$ cat src/rtl/watch_set_ctrl_pkg.sv
// Watch set-control shared definitions: FSM states, field indices
// and a counter sizing helper.
package watch_set_ctrl_pkg;

    typedef enum logic [1:0] {
        ST_IDLE   = 2'd0,
        ST_EDIT   = 2'd1,
        ST_PRESS  = 2'd2,
        ST_REPEAT = 2'd3
    } state_t;

    typedef enum int {
        FLD_SEC  = 0,
        FLD_MIN  = 1,
        FLD_HOUR = 2
    } field_e;

    function automatic int cnt_width(
        input int a,
        input int b,
        input int c,
        input int d
    );
        int m;
        m = a;
        if (b > m) m = b;
        if (c > m) m = c;
        if (d > m) m = d;
        return $clog2(m + 1);
    endfunction

endpackage

$ cat src/rtl/watch_set_ctrl_key_repeat.sv
// One key: rising-edge detect plus hold-delay / auto-repeat timing.
// The top grants a press; fire is the delayed or repeated strobe.
module watch_set_ctrl_key_repeat #(
    parameter int DLY  = 50,
    parameter int RATE = 10,
    parameter int CW   = 6
) (
    input  logic clk,
    input  logic rst_n,
    input  logic key,
    input  logic tick,
    input  logic grant,
    input  logic abort,
    output logic rise,
    output logic fire,
    output logic held
);

    logic          prev;
    logic          active;
    logic          rep;
    logic [CW-1:0] cnt;
    logic [CW-1:0] limit;

    assign rise  = key & ~prev;
    assign held  = active;
    assign limit = rep ? CW'(RATE) : CW'(DLY);
    assign fire  = active & key & tick & ~abort
                 & ((cnt + CW'(1)) == limit);

    always_ff @(posedge clk or negedge rst_n) begin
        if (!rst_n) begin
            prev   <= 1'b0;
            active <= 1'b0;
            rep    <= 1'b0;
            cnt    <= '0;
        end else begin
            prev <= key;
            if (abort || !key) begin
                active <= 1'b0;
                rep    <= 1'b0;
                cnt    <= '0;
            end else if (active) begin
                if (fire) begin
                    rep <= 1'b1;
                    cnt <= '0;
                end else if (tick) begin
                    cnt <= cnt + CW'(1);
                end
            end else if (grant && rise) begin
                active <= 1'b1;
                rep    <= 1'b0;
                cnt    <= '0;
            end
        end
    end

endmodule

$ cat src/rtl/watch_set_ctrl.sv
// Watch time-set controller: edit mode, field select, key auto-repeat,
// inactivity timeout and selected-field blink.
module watch_set_ctrl
    import watch_set_ctrl_pkg::*;
#(
    parameter int NUM_FIELDS  = 3,
    parameter int START_FIELD = FLD_SEC,
    parameter int REPEAT_DLY  = 50,
    parameter int REPEAT_RATE = 10,
    parameter int TIMEOUT     = 500,
    parameter int BLINK_HALF  = 25
) (
    input  logic                          clk,
    input  logic                          rst_n,
    input  logic                          i_tick,
    input  logic                          i_edit,
    input  logic                          i_up,
    input  logic                          i_down,
    input  logic                          i_right,
    input  logic                          i_left,
    output logic                          o_edit,
    output logic [$clog2(NUM_FIELDS)-1:0] o_field,
    output logic [NUM_FIELDS-1:0]         o_inc,
    output logic [NUM_FIELDS-1:0]         o_dec,
    output logic                          o_blink
);

    localparam int FW = $clog2(NUM_FIELDS);
    localparam int CW = cnt_width(REPEAT_DLY, REPEAT_RATE,
                                  TIMEOUT, BLINK_HALF);
    localparam logic [FW-1:0] F_START = FW'(START_FIELD);
    localparam logic [FW-1:0] F_LAST  = FW'(NUM_FIELDS - 1);

    state_t                state;
    state_t                state_nx;
    logic [FW-1:0]         field_nx;
    logic [NUM_FIELDS-1:0] inc_nx;
    logic [NUM_FIELDS-1:0] dec_nx;
    logic [NUM_FIELDS-1:0] sel;
    logic                  blink_nx;
    logic [CW-1:0]         tcnt;
    logic [CW-1:0]         tcnt_nx;
    logic [CW-1:0]         bcnt;
    logic [CW-1:0]         bcnt_nx;
    logic                  b_wrap;
    logic                  t_end;
    logic                  up_rise, up_fire, up_held;
    logic                  dn_rise, dn_fire, dn_held;
    logic                  grant_up, grant_dn;
    logic                  nav, act, key_on;

    assign sel      = NUM_FIELDS'(1) << o_field;
    assign grant_up = (state == ST_EDIT) & ~i_edit;
    assign grant_dn = grant_up & ~up_rise;
    assign nav      = i_right | i_left;
    assign act      = up_rise | dn_rise | nav;
    assign key_on   = (up_held & i_up) | (dn_held & i_down);
    assign b_wrap   = (bcnt + CW'(1)) == CW'(BLINK_HALF);
    assign t_end    = (tcnt + CW'(1)) == CW'(TIMEOUT);

    watch_set_ctrl_key_repeat #(
        .DLY  (REPEAT_DLY),
        .RATE (REPEAT_RATE),
        .CW   (CW)
    ) u_up (
        .clk   (clk),
        .rst_n (rst_n),
        .key   (i_up),
        .tick  (i_tick),
        .grant (grant_up),
        .abort (i_edit),
        .rise  (up_rise),
        .fire  (up_fire),
        .held  (up_held)
    );

    watch_set_ctrl_key_repeat #(
        .DLY  (REPEAT_DLY),
        .RATE (REPEAT_RATE),
        .CW   (CW)
    ) u_dn (
        .clk   (clk),
        .rst_n (rst_n),
        .key   (i_down),
        .tick  (i_tick),
        .grant (grant_dn),
        .abort (i_edit),
        .rise  (dn_rise),
        .fire  (dn_fire),
        .held  (dn_held)
    );

    always_comb begin
        state_nx = state;
        field_nx = o_field;
        inc_nx   = '0;
        dec_nx   = '0;
        blink_nx = o_blink;
        tcnt_nx  = tcnt;
        bcnt_nx  = bcnt;
        unique case (state)
            ST_IDLE: begin
                if (i_edit) begin
                    state_nx = ST_EDIT;
                    field_nx = F_START;
                    tcnt_nx  = '0;
                    bcnt_nx  = '0;
                    blink_nx = 1'b0;
                end
            end
            ST_EDIT: begin
                if (i_edit) begin
                    state_nx = ST_IDLE;
                end else begin
                    if (up_rise) begin
                        inc_nx   = sel;
                        state_nx = ST_PRESS;
                    end else if (dn_rise) begin
                        dec_nx   = sel;
                        state_nx = ST_PRESS;
                    end
                    if (i_right) begin
                        field_nx = (o_field == F_LAST) ? '0
                                 : o_field + FW'(1);
                    end else if (i_left) begin
                        field_nx = (o_field == '0) ? F_LAST
                                 : o_field - FW'(1);
                    end
                    if (act) begin
                        tcnt_nx  = '0;
                        bcnt_nx  = '0;
                        blink_nx = 1'b0;
                    end else if (i_tick) begin
                        if (t_end) state_nx = ST_IDLE;
                        tcnt_nx  = tcnt + CW'(1);
                        bcnt_nx  = b_wrap ? '0 : bcnt + CW'(1);
                        blink_nx = b_wrap ? ~o_blink : o_blink;
                    end
                end
            end
            ST_PRESS, ST_REPEAT: begin
                // user is active: inactivity timer stays cleared
                tcnt_nx = '0;
                if (i_edit) begin
                    state_nx = ST_IDLE;
                end else if (!key_on) begin
                    state_nx = ST_EDIT;
                end else if (up_fire || dn_fire) begin
                    inc_nx   = up_fire ? sel : '0;
                    dec_nx   = dn_fire ? sel : '0;
                    state_nx = ST_REPEAT;
                    bcnt_nx  = '0;
                    blink_nx = 1'b0;
                end else if (i_tick) begin
                    bcnt_nx  = b_wrap ? '0 : bcnt + CW'(1);
                    blink_nx = b_wrap ? ~o_blink : o_blink;
                end
            end
        endcase
        if (state_nx == ST_IDLE) begin
            tcnt_nx  = '0;
            bcnt_nx  = '0;
            blink_nx = 1'b0;
        end
    end

    always_ff @(posedge clk or negedge rst_n) begin
        if (!rst_n) begin
            state   <= ST_IDLE;
            o_edit  <= 1'b0;
            o_field <= F_START;
            o_inc   <= '0;
            o_dec   <= '0;
            o_blink <= 1'b0;
            tcnt    <= '0;
            bcnt    <= '0;
        end else begin
            state   <= state_nx;
            o_edit  <= (state_nx != ST_IDLE);
            o_field <= field_nx;
            o_inc   <= inc_nx;
            o_dec   <= dec_nx;
            o_blink <= blink_nx;
            tcnt    <= tcnt_nx;
            bcnt    <= bcnt_nx;
        end
    end

endmodule

$ cat config.mk
export PLATFORM = ihp-sg13g2
export DESIGN_NAME = watch_set_ctrl
export DESIGN_NICKNAME = d
export VERILOG_FILES = /design/src/rtl/watch_set_ctrl_pkg.sv /design/src/rtl/watch_set_ctrl_key_repeat.sv /design/src/rtl/watch_set_ctrl.sv
export SDC_FILE = /design/constraint.sdc
export NUM_CORES = 1
export LEC_CHECK = 0
export BUFFER_PORTS_ARGS = -buffer_cell sg13g2_buf_2
export CORE_MARGIN = 20
export CORE_UTILIZATION = 45
export DETAILED_ROUTE_END_ITERATION = 7
export PLACE_DENSITY = 0.71
export SYNTH_ARGS = -nofsm -noshare
export SYNTH_HDL_FRONTEND = slang
export SYNTH_HIERARCHICAL = 1
export SYNTH_SLANG_ARGS = --single-unit
$ cat constraint.sdc
create_clock -name clk -period 2.2 [get_ports clk]
set_clock_uncertainty 0.1 [all_clocks]
set_input_delay 0.11 -clock clk [delete_from_list [all_inputs] [get_ports clk]]
set_output_delay 0.11 -clock clk [all_outputs]
set_load 0.01 [all_outputs]
==> results of run 1 <==
-- metal layers --
metal | GRT usage, % | up-vias | part of all wire (%)
Metal5 | 0 | - | 0
Metal4 | 0 | 0 | 3.8
Metal3 | 9.173 | 75 | 42
Metal2 | 14.53 | 1194 | 54
Metal1 | - | 1410 | -
-- power by group --
group          internal, W  switching (W)  total, W
clock             0.000154       0.000203  0.000357
sequential         0.00137      0.0000244   0.00139
combinational    0.0000826      0.0000923  0.000175
-- layout by cell type, fill, tap and decap left out, drive strengths merged --
| cell | synthesis | final |
|---|---|---|
| a21o | 7 | 7 |
| a21oi | 14 | 14 |
| a221oi | 1 | 1 |
| a22oi | 10 | 10 |
| and2 | 6 | 6 |
| and3 | 5 | 5 |
| buf | 9 | 57 |
| dfrbpq | 54 | 54 |
| dlygate4sd3 | 0 | 3 |
| inv | 13 | 15 |
| mux2 | 5 | 5 |
| nand2 | 37 | 37 |
| nand2b | 13 | 13 |
| nand3 | 16 | 16 |
| nand4 | 12 | 12 |
| nor2 | 44 | 44 |
| nor2b | 13 | 13 |
| nor3 | 21 | 21 |
| nor4 | 6 | 6 |
| o21ai | 52 | 52 |
| or2 | 5 | 5 |
| or3 | 3 | 3 |
| or4 | 3 | 3 |
| xnor2 | 5 | 5 |
| xor2 | 5 | 5 |
-- flip-flops by register name (all words and copies together), names as in the netlist, 2 cells and up --
signal,flops
u_up/cnt,9
o_field,2
state,2
o_dec,3
bcnt,9
o_inc,3
u_dn/cnt,9
tcnt,9
-- final timing paths --
| check | from | slack [ns] | cells after the start | to |
|---|---|---|---|---|
| max in group asynchronous | rst_n | 1.10 | 4 | u_up/cnt[0] |
| setup reg to reg | u_dn/cnt[1] | 0.16 | 12 | bcnt[8] |
| min in group asynchronous | rst_n | 0.36 | 2 | bcnt[4] |
| setup / recovery | u_dn/cnt[1] | 0.16 | 12 | bcnt[8] |
| hold reg to reg | u_up/cnt[8] | 0.22 | 1 | u_up/cnt[8] |
| hold / removal | i_edit | 0.01 | 3 | u_dn/held |
-- through the flow --
stage | setup WS (ns) | cell area, um2 | total power [W] | std cells | hold slack, ns
2_1_floorplan | 0.3266 | 5539 | 0.001516 | 359 | 0.04223
3_3_place_gp | 0.2116 | 5737 | 0.001578 | 393 | 0.1277
3_5_place_dp | 0.04175 | 5737 | 0.001581 | 393 | 0.1279
4_1_cts | 0.04627 | 5928 | 0.001937 | 407 | 0.001400
5_1_grt | 0.009609 | 5969 | 0.001994 | 412 | 0.006959
6_report | 0.1589 | 5969 | 0.001923 | 412 | 0.01452
-- area by class of cell --
class,instances,area [um2]
Clock buffer,9,130.6
Clock inverter,2,10.89
Fill cell,677,5715
Inverter,13,70.76
Multi-Input combinational cell,283,2682
Sequential cell,54,2645
Timing Repair Buffer,51,430.0
-- cell families (layout without fill, tap and decap cells) --
family	Yosys count	in the layout	synth area share, %
xor+xnor	10	10	2.621
simple gates	184	184	29.35
mux	5	5	1.638
compound gates	84	84	14.73
buf+inv	22	75	3.898
flops	54	54	47.76
-- worst reg2reg max path, delay by kind of cell (launching register included) --
kind / cells / stage delay, ns
buffers and inverters: 2 / 0.29
multiplexers: 1 / 0.16
AND/OR/NAND/NOR: 5 / 0.67
AO/OA/AOI/OAI: 4 / 0.45
flip-flops: 1 / 0.26
-- timing repair --
action                     4_1_cts  5_1_grt
resized for setup                0        1
hold endpoints to repair         6        0
hold buffers                     3        0
setup endpoints to repair        0       18
setup buffers                    0        5
==> results.md, run 1 <==
* Share of cells above drive strength 1 at 8.495%
* Slew Limit Fails at 0
* Root Driver: buf_4
* Cell variety after synth at 31
* Fmax at 489.9 MHz
* Commonest cells post-synth: 54 x dfrbpq_1, 52 x o21ai_1, 43 x nor2_1, 37 x nand2_1, 19 x nor3_1
* Kind of start point of the critical path: flip-flop
* First-pass GRT wire length at 15,320 um
* VDD IR-drop max at 0.003780 V
* WL per Instance at 22.42 um
* Worst slew margin at 89.45%
* Die area at 0.02279 mm2
* Well tap count at 0
* Vias in the first global route at 2,614
* Crit-path cells: nand3_1 -> nor2_2 -> mux2_1 -> nor3_2 -> nor4_1 -> nand2b_1 -> a221oi_1 -> buf_2 -> a21oi_2 -> buf_1 -> o21ai_1 -> o21ai_1
* Ys Warns at 5
* Grt ovf at 0
* Total GRT Usage at 5.774%
* DR WL Metal4 at 347 um
* Die height at 151.0 um
* Tcrit/Tclk final at 92.78%
* Residual DRC at 0
* Core Region at 0.01168 mm2
* PortBufs at 17
* Most frequent cell after synthesis: dfrbpq_1
* CTS tree: done
* Wire length on Metal2 at 4978 um
* Clock sink count at 54
* Run status: finished clean
* Clock Pin Slew Worst Setup and Hold Paths at 0.05 ns
* Top FF cell, synth: dfrbpq_1
* Most area-consuming cells after synthesis: dfrbpq_1 48%, o21ai_1 8.5%, nor2_1 5.6%, nand2_1 4.8%, nor3_1 3.1%
* Worst-Skew Late Latency at 0.23 ns
* CP Buf/Inv Count at 2
* Register area share after synthesis at 47.76%
* Area growth syn-to-layout at 7.763%
* I/O Pins at 18
* DP Wirelength at 6999 um
* Worst path max stage delay at 0.26 ns
* FP Rows at 28
* Number of setup violations in the final report at 0
* Worst min-delay path class: input pin to flip-flop
* Area leader, netlist: dfrbpq_1
* Slowest stage cell, crit path: dfrbpq_1
* Clock Path Buffers at 2
* Tmin final at 2.041 ns
* # diodes at 0
* Initial antenna violation count at 0
* Slew @ Worst Pin at 0.2645 ns
* Register bit total from synthesis at 54
* Die Wd at 151.0 um
* Pwr/cell area at 322.2 mW/mm2
* WL Metal3 at 3911 um
* Layout net count at 420
* Critical path fanouts, max at 8
* GPL Wtd Cong at 0.4730
* Via/cell ratio at 6.502
* Largest net degree at the start of global routing at 9
* Yosys top cell area share at 47.76%
* Critical Path AT at 2.06 ns
* Via count at 2,679
* RSZ-0062 raised after global routing: false
* Syn Area/Cell at 15.43 um2
* Detailed Route Iter0 Violations at 226
* CP top delay family: simple AND/OR/NAND/NOR gates
* Total wire length at 9238 um
* Cells after Synth at 359
* Setup_tns at 0 ns
* Syn Nets at 367
* Setup CP Type: flip-flop to flip-flop
* Crit-path most repeated cell: o21ai_1
* H-tree depth at 3
* Starting Density at 47.41%
* Max Cap Viol at 0
* Leakage power at 381.6 nW
* TritonCTS Buffers at 9
* Pre-Repair DR Iteration Count at 4
* Final Util at 51.09%
* CP Capture Type: flip-flop
* Routed Antenna Nets at 0
* Final Hold Fails at 0
* Critical Path RT at 2.22 ns
* Netlist Area Pre-Place at 0.005539 mm2
* Max-fanout violation count at 0
(Power assumes the default switching activity.)
==> run 2: changes to the inputs <==
--- a/config.mk
+++ b/config.mk
@@ -9,8 +9,10 @@
 export CORE_MARGIN = 20
 export CORE_UTILIZATION = 45
 export DETAILED_ROUTE_END_ITERATION = 7
+export GPL_TIMING_DRIVEN = 0
 export PLACE_DENSITY = 0.71
 export SYNTH_ARGS = -nofsm -noshare
 export SYNTH_HDL_FRONTEND = slang
 export SYNTH_HIERARCHICAL = 1
 export SYNTH_SLANG_ARGS = --single-unit
+export TNS_END_PERCENT = 100
==> run 2 against run 1 <==
Net effect: die area unchanged; total power up 0.77%; global-route usage up 0.16 points; core utilization up 1.3 points; via count up 0.45%; first-iteration DRC count down 19%; combinational power up 5%; largest cell class unchanged.
==> results.md, run 2 (same netlist as run 1, synthesis figures left out) <==
* Share of cells above drive strength 1 at 11.27%
* WL per Instance at 22.89 um
* Run status: finished clean
* Max Cap Viol at 0
* Worst slew margin at 88.83%
* Area of the multi-input gates at 0.002689 mm2
* Max-fanout violation count at 0
* Tmin final at 2.093 ns
* Vias in the first global route at 2,576
* I/O Pins at 18
* CP Capture Type: flip-flop
* PortBufs at 17
* Setup_tns at 0 ns
* Well tap count at 0
* CP Buf/Inv Count at 5
* Final Hold Fails at 0
* Grt ovf at 0
* Most common cell after layout, fill and taps aside: dfrbpq_1
* Total GRT Usage at 5.931%
* First-pass GRT wire length at 15,550 um
* H-tree depth at 3
* Slew @ Worst Pin at 0.2801 ns
* Fmax at 477.9 MHz
* Clock Path Buffers at 2
* Routed Antenna Nets at 0
* Setup CP Type: flip-flop to flip-flop
* Slowest stage cell, crit path: dfrbpq_1
* Pwr/cell area at 316.7 mW/mm2
* Post-Place Worst Slack at -0.2829 ns
* Die area at 0.02279 mm2
* Fillcell total at 676
* Leakage power at 372.2 nW
* CP top delay family: simple AND/OR/NAND/NOR gates
* Die Wd at 151.0 um
* Starting Density at 47.41%
* Fin Hold WS at 0.08005 ns
* Critical Path AT at 2.11 ns
* Final Util at 52.38%
* Initial antenna violation count at 0
* Worst path max stage delay at 0.20 ns
* Core Region at 0.01168 mm2
* Tcrit/Tclk final at 95.12%
* Critical path fanouts, max at 8
* Pre-Repair DR Iteration Count at 4
* GPL Wtd Cong at 0.4710
* Via/cell ratio at 6.453
* Crit-path cells: buf_8 -> buf_1 -> nand3_1 -> nor2_2 -> mux2_1 -> nor3_2 -> nor4_1 -> nand2b_1 -> a221oi_1 -> buf_2 -> a21oi_2 -> buf_4 -> nor2_2 -> buf_8 -> o21ai_1
* Root Driver: buf_4
* FP Rows at 28
* # diodes at 0
* Worst-Skew Late Latency at 0.24 ns
* Storage cell area at 0.002645 mm2
* Layout net count at 425
* Number of setup violations in the final report at 0
* Kind of start point of the critical path: flip-flop
* DP Wirelength at 6920 um
* Area growth syn-to-layout at 10.48%
* VDD IR-drop max at 0.003115 V
* Slew Limit Fails at 0
* Clock sink count at 54
* TritonCTS Buffers at 9
* Via count at 2,691
* Die height at 151.0 um
* Power, Total at 0.001938 W
* CTS tree: done
* Worst min-delay path class: input pin to flip-flop
* Residual DRC at 0
* Critical Path RT at 2.22 ns
* Clock Pin Slew Worst Setup and Hold Paths at 0.05 ns
* Detailed Route Iter0 Violations at 183
* Commonest non-fill, non-tap cells in the layout: 54 x dfrbpq_1, 52 x o21ai_1, 40 x nor2_1
* Total wire length at 9544 um
* Worst setup margin at 0.1074 ns
* Largest net degree at the start of global routing at 9
run 2: worst min-delay path, cell delays in order:
cell,delay [ns]
buf_2,0.08
inv_1,0.05
a22oi_1,0.08
o21ai_1,0.06
run 2: routing by layer:
metal / global-route usage [%] / vias to the layer above / wire [um]
Metal5: 0 / - / 0
Metal4: 0 / 0 / 279
Metal1: - / 1427 / -
Metal2: 14.98 / 1203 / 5272
Metal3: 9.378 / 61 / 3992
run 2: final timing paths:
| check | start | to | slack (ns) | cells past startpoint |
|---|---|---|---|---|
| setup / recovery | u_up/cnt[0] | bcnt[0] | 0.11 | 15 |
| hold reg to reg | u_up/cnt[8] | u_up/cnt[8] | 0.21 | 1 |
| min in group asynchronous | rst_n | bcnt[8] | 0.27 | 3 |
| setup reg to reg | u_up/cnt[0] | bcnt[0] | 0.11 | 15 |
| hold / removal | i_right | o_field[1] | 0.08 | 4 |
| max in group asynchronous | rst_n | tcnt[7] | 1.38 | 4 |
run 2: through the flow:
stage                     instance area, um2  instances
final                                   6120        417
after global routing                    6120        417
after CTS                               6082        413
after detailed placement                5824        394
after global placement                  5694        376
after floorplan                         5539        359
run 2: timing repair:
action | 4_1_cts | 5_1_grt
resized for setup | 4 | 3
gates cloned | 0 | 0
pin swaps | 5 | 4
endpoints found under the setup margin | 18 | 18
setup buffers | 5 | 4
hold buffers | 3 | 0
endpoints found under the hold margin | 3 | 0
run 2: layout make-up:
class                      count  area share, %
buffer                         9          2.372
clock buffer                   9          2.135
clock inverter                 2         0.1779
inverter                      13          1.156
multi-input combinational    283          43.94
sequential                    54          43.23
timing repair buffer          47          6.997
run 2: report_power, final:
part / total, W / switching (W) / internal (W)
clock: 0.000365 / 0.000210 / 0.000154
sequential: 0.00139 / 0.0000245 / 0.00137
combinational: 0.000183 / 0.0000933 / 0.0000897
==> run 3: changes to the inputs <==
--- a/config.mk
+++ b/config.mk
@@ -7,10 +7,10 @@
 export LEC_CHECK = 0
 export BUFFER_PORTS_ARGS = -buffer_cell sg13g2_buf_2
 export CORE_MARGIN = 20
-export CORE_UTILIZATION = 45
+export CORE_UTILIZATION = 60
 export DETAILED_ROUTE_END_ITERATION = 7
 export GPL_TIMING_DRIVEN = 0
-export PLACE_DENSITY = 0.71
+export PLACE_DENSITY = 0.81
 export SYNTH_ARGS = -nofsm -noshare
 export SYNTH_HDL_FRONTEND = slang
 export SYNTH_HIERARCHICAL = 1
==> run 3 against run 2 <==
Net effect: core utilization increased by 20 points; critical path depth increased by 1; count of clock-buffer cells in the layout unchanged; worst hold slack improved by 0.00063 ns; cell count increased by 3.8%; largest power group unchanged.
==> results.md, run 3 (same netlist as run 1, synthesis figures left out) <==
* Fillcell total at 401
* Die height at 136.1 um
* CTS tree: done
* Residual DRC at 0
* Share of cells above drive strength 1 at 11.78%
* FP Rows at 24
* Critical Path RT at 2.20 ns
* Area growth syn-to-layout at 12.87%
* GPL Wtd Cong at 0.4718
* Pint at 0.001617 W
* Vias in the first global route at 2,606
* Max-fanout violation count at 0
* I/O Pins at 18
* Detailed Route Iter0 Violations at 213
* Die Wd at 136.1 um
* Pwr/cell area at 311.7 mW/mm2
* Worst r2r dst: bcnt[6]
* Run status: finished clean
* TritonCTS Buffers at 9
* Via count at 2,800
* Commonest non-fill, non-tap cells in the layout: 52 x o21ai_1, 52 x dfrbpq_1, 40 x nor2_1, 40 x buf_1, 37 x nand2_1
* Worst-Skew Late Latency at 0.23 ns
* PortBufs at 17
* Initial antenna violation count at 0
* Die area at 0.01852 mm2
* Pre-Repair DR Iteration Count at 4
* Final Hold Fails at 0
* RSZ-0062 raised after global routing: false
* Number of setup violations in the final report at 0
* CP Capture Type: flip-flop
* Leakage power at 183.8 nW
* Post-route cell area at 0.006252 mm2
* VDD IR-drop max at 0.002375 V
* Worst slew margin at 88.36%
* Setup_tns at 0 ns
* Area of the multi-input gates at 0.002700 mm2
* Fmax at 483.8 MHz
* Starting Density at 63.92%
* Well tap count at 0
* Grt ovf at 0
* Tmin final at 2.067 ns
* CP startpoint: i_down
* Combinational power share at 10.1%
* Root Driver: buf_4
* Hold_sp: i_right
* Clock power frac at 18.5%
* # diodes at 0
* Storage cell area at 0.002649 mm2
* Layout net count at 441
* Hold Path End: o_field[1]
* Reg2Reg Setup Slack at 0.16 ns
* Critical R2R Launch: u_up/cnt[0]
* Clock Pin Slew Worst Setup and Hold Paths at 0.05 ns
* Critical Path AT at 2.07 ns
* Setup CP Type: input pin to flip-flop
* Total GRT Usage at 7.464%
* Placement Cell Area at 0.005831 mm2
* Hold path depth at 4
* First-pass GRT wire length at 15,720 um
* Worst min-delay path class: input pin to flip-flop
* H-tree depth at 3
* R2r worst-path depth at 15
* Core Region at 0.008666 mm2
* Tcrit/Tclk final at 93.95%
* Switching Share at 17.01%
* Slew Limit Fails at 0
* Flop pwr share at 71.4%
* NetSw at 0.0003314 W
* Largest net degree at the start of global routing at 9
* Via/cell ratio at 6.467
* Routed Antenna Nets at 0
* WL per Instance at 22.53 um
* Clock sink count at 54
* DP Wirelength at 6753 um
* Max Cap Viol at 0
* Kind of start point of the critical path: input pin
* Power, Total at 0.001949 W
* Critical path fanouts, max at 8
* Total wire length at 9756 um
* Clock Path Buffers at 2
* Slew @ Worst Pin at 0.2918 ns
[run 3: routing by layer]
metal   track usage, %  routed length [um]
Metal2           20.31                5490
Metal3           10.62                3914
Metal4          0.1292                 351
Metal5               0                   0
[run 3: final cells by class]
cell class,count,area share [%]
buffer,9,2.322
clock buffer,9,2.089
clock inverter,2,0.1741
inverter,13,1.132
multi-input combinational,283,43.18
sequential,54,42.37
timing repair buffer,63,8.735
[run 3: through the flow]
step / std cells / setup WS (ns) / utilization (%) / hold slack, ns
2_1_floorplan: 359 / 0.3266 / - / 0.04223
5_1_grt: 433 / 0.003801 / 72.15 / 0.09197
4_1_cts: 423 / 0.03174 / 70.83 / 0.06841
3_5_place_dp: 395 / -0.2854 / 67.29 / 0.1326
6_report: 433 / 0.1332 / 72.15 / 0.08068
3_3_place_gp: 376 / 0.02206 / 65.70 / 0.1276
[run 3: worst max-delay path, stage by stage]
cell	delay, ns
dlygate4sd3_1	0.34
buf_2	0.09
nor2b_2	0.15
nand3_1	0.11
buf_4	0.11
or4_1	0.22
nor3_2	0.16
nor4_2	0.06
nand2b_1	0.06
a221oi_1	0.11
buf_1	0.11
a21oi_2	0.11
buf_8	0.11
nor2_2	0.03
buf_2	0.09
o21ai_1	0.09
[run 3: worst max-delay path by stage]
stage / end / slack, ns
after global routing: bcnt[1] / 0.004
final: bcnt[6] / 0.13
after detailed placement: bcnt[2] / -0.29
after CTS: bcnt[3] / 0.03
after floorplan: bcnt[3] / 0.33
after global placement: bcnt[2] / 0.02
[run 3: power by group through the flow]
stage,clock network [W],registers (W),logic [W]
after floorplan,0,0.00141,0.000105
after global placement,0,0.00141,0.000164
after detailed placement,0,0.00141,0.000175
after CTS,0.000370,0.00139,0.000194
after global routing,0.000409,0.00139,0.000219
final,0.000361,0.00139,0.000197
[run 3: repair_timing]
item | CTS | global route
setup buffers | 14 | 12
pin swaps | 6 | 9
endpoints found under the hold margin | 3 | 0
hold buffers | 3 | 0
endpoints found under the setup margin | 19 | 20
gates resized for setup | 4 | 9
gates cloned | 0 | 0
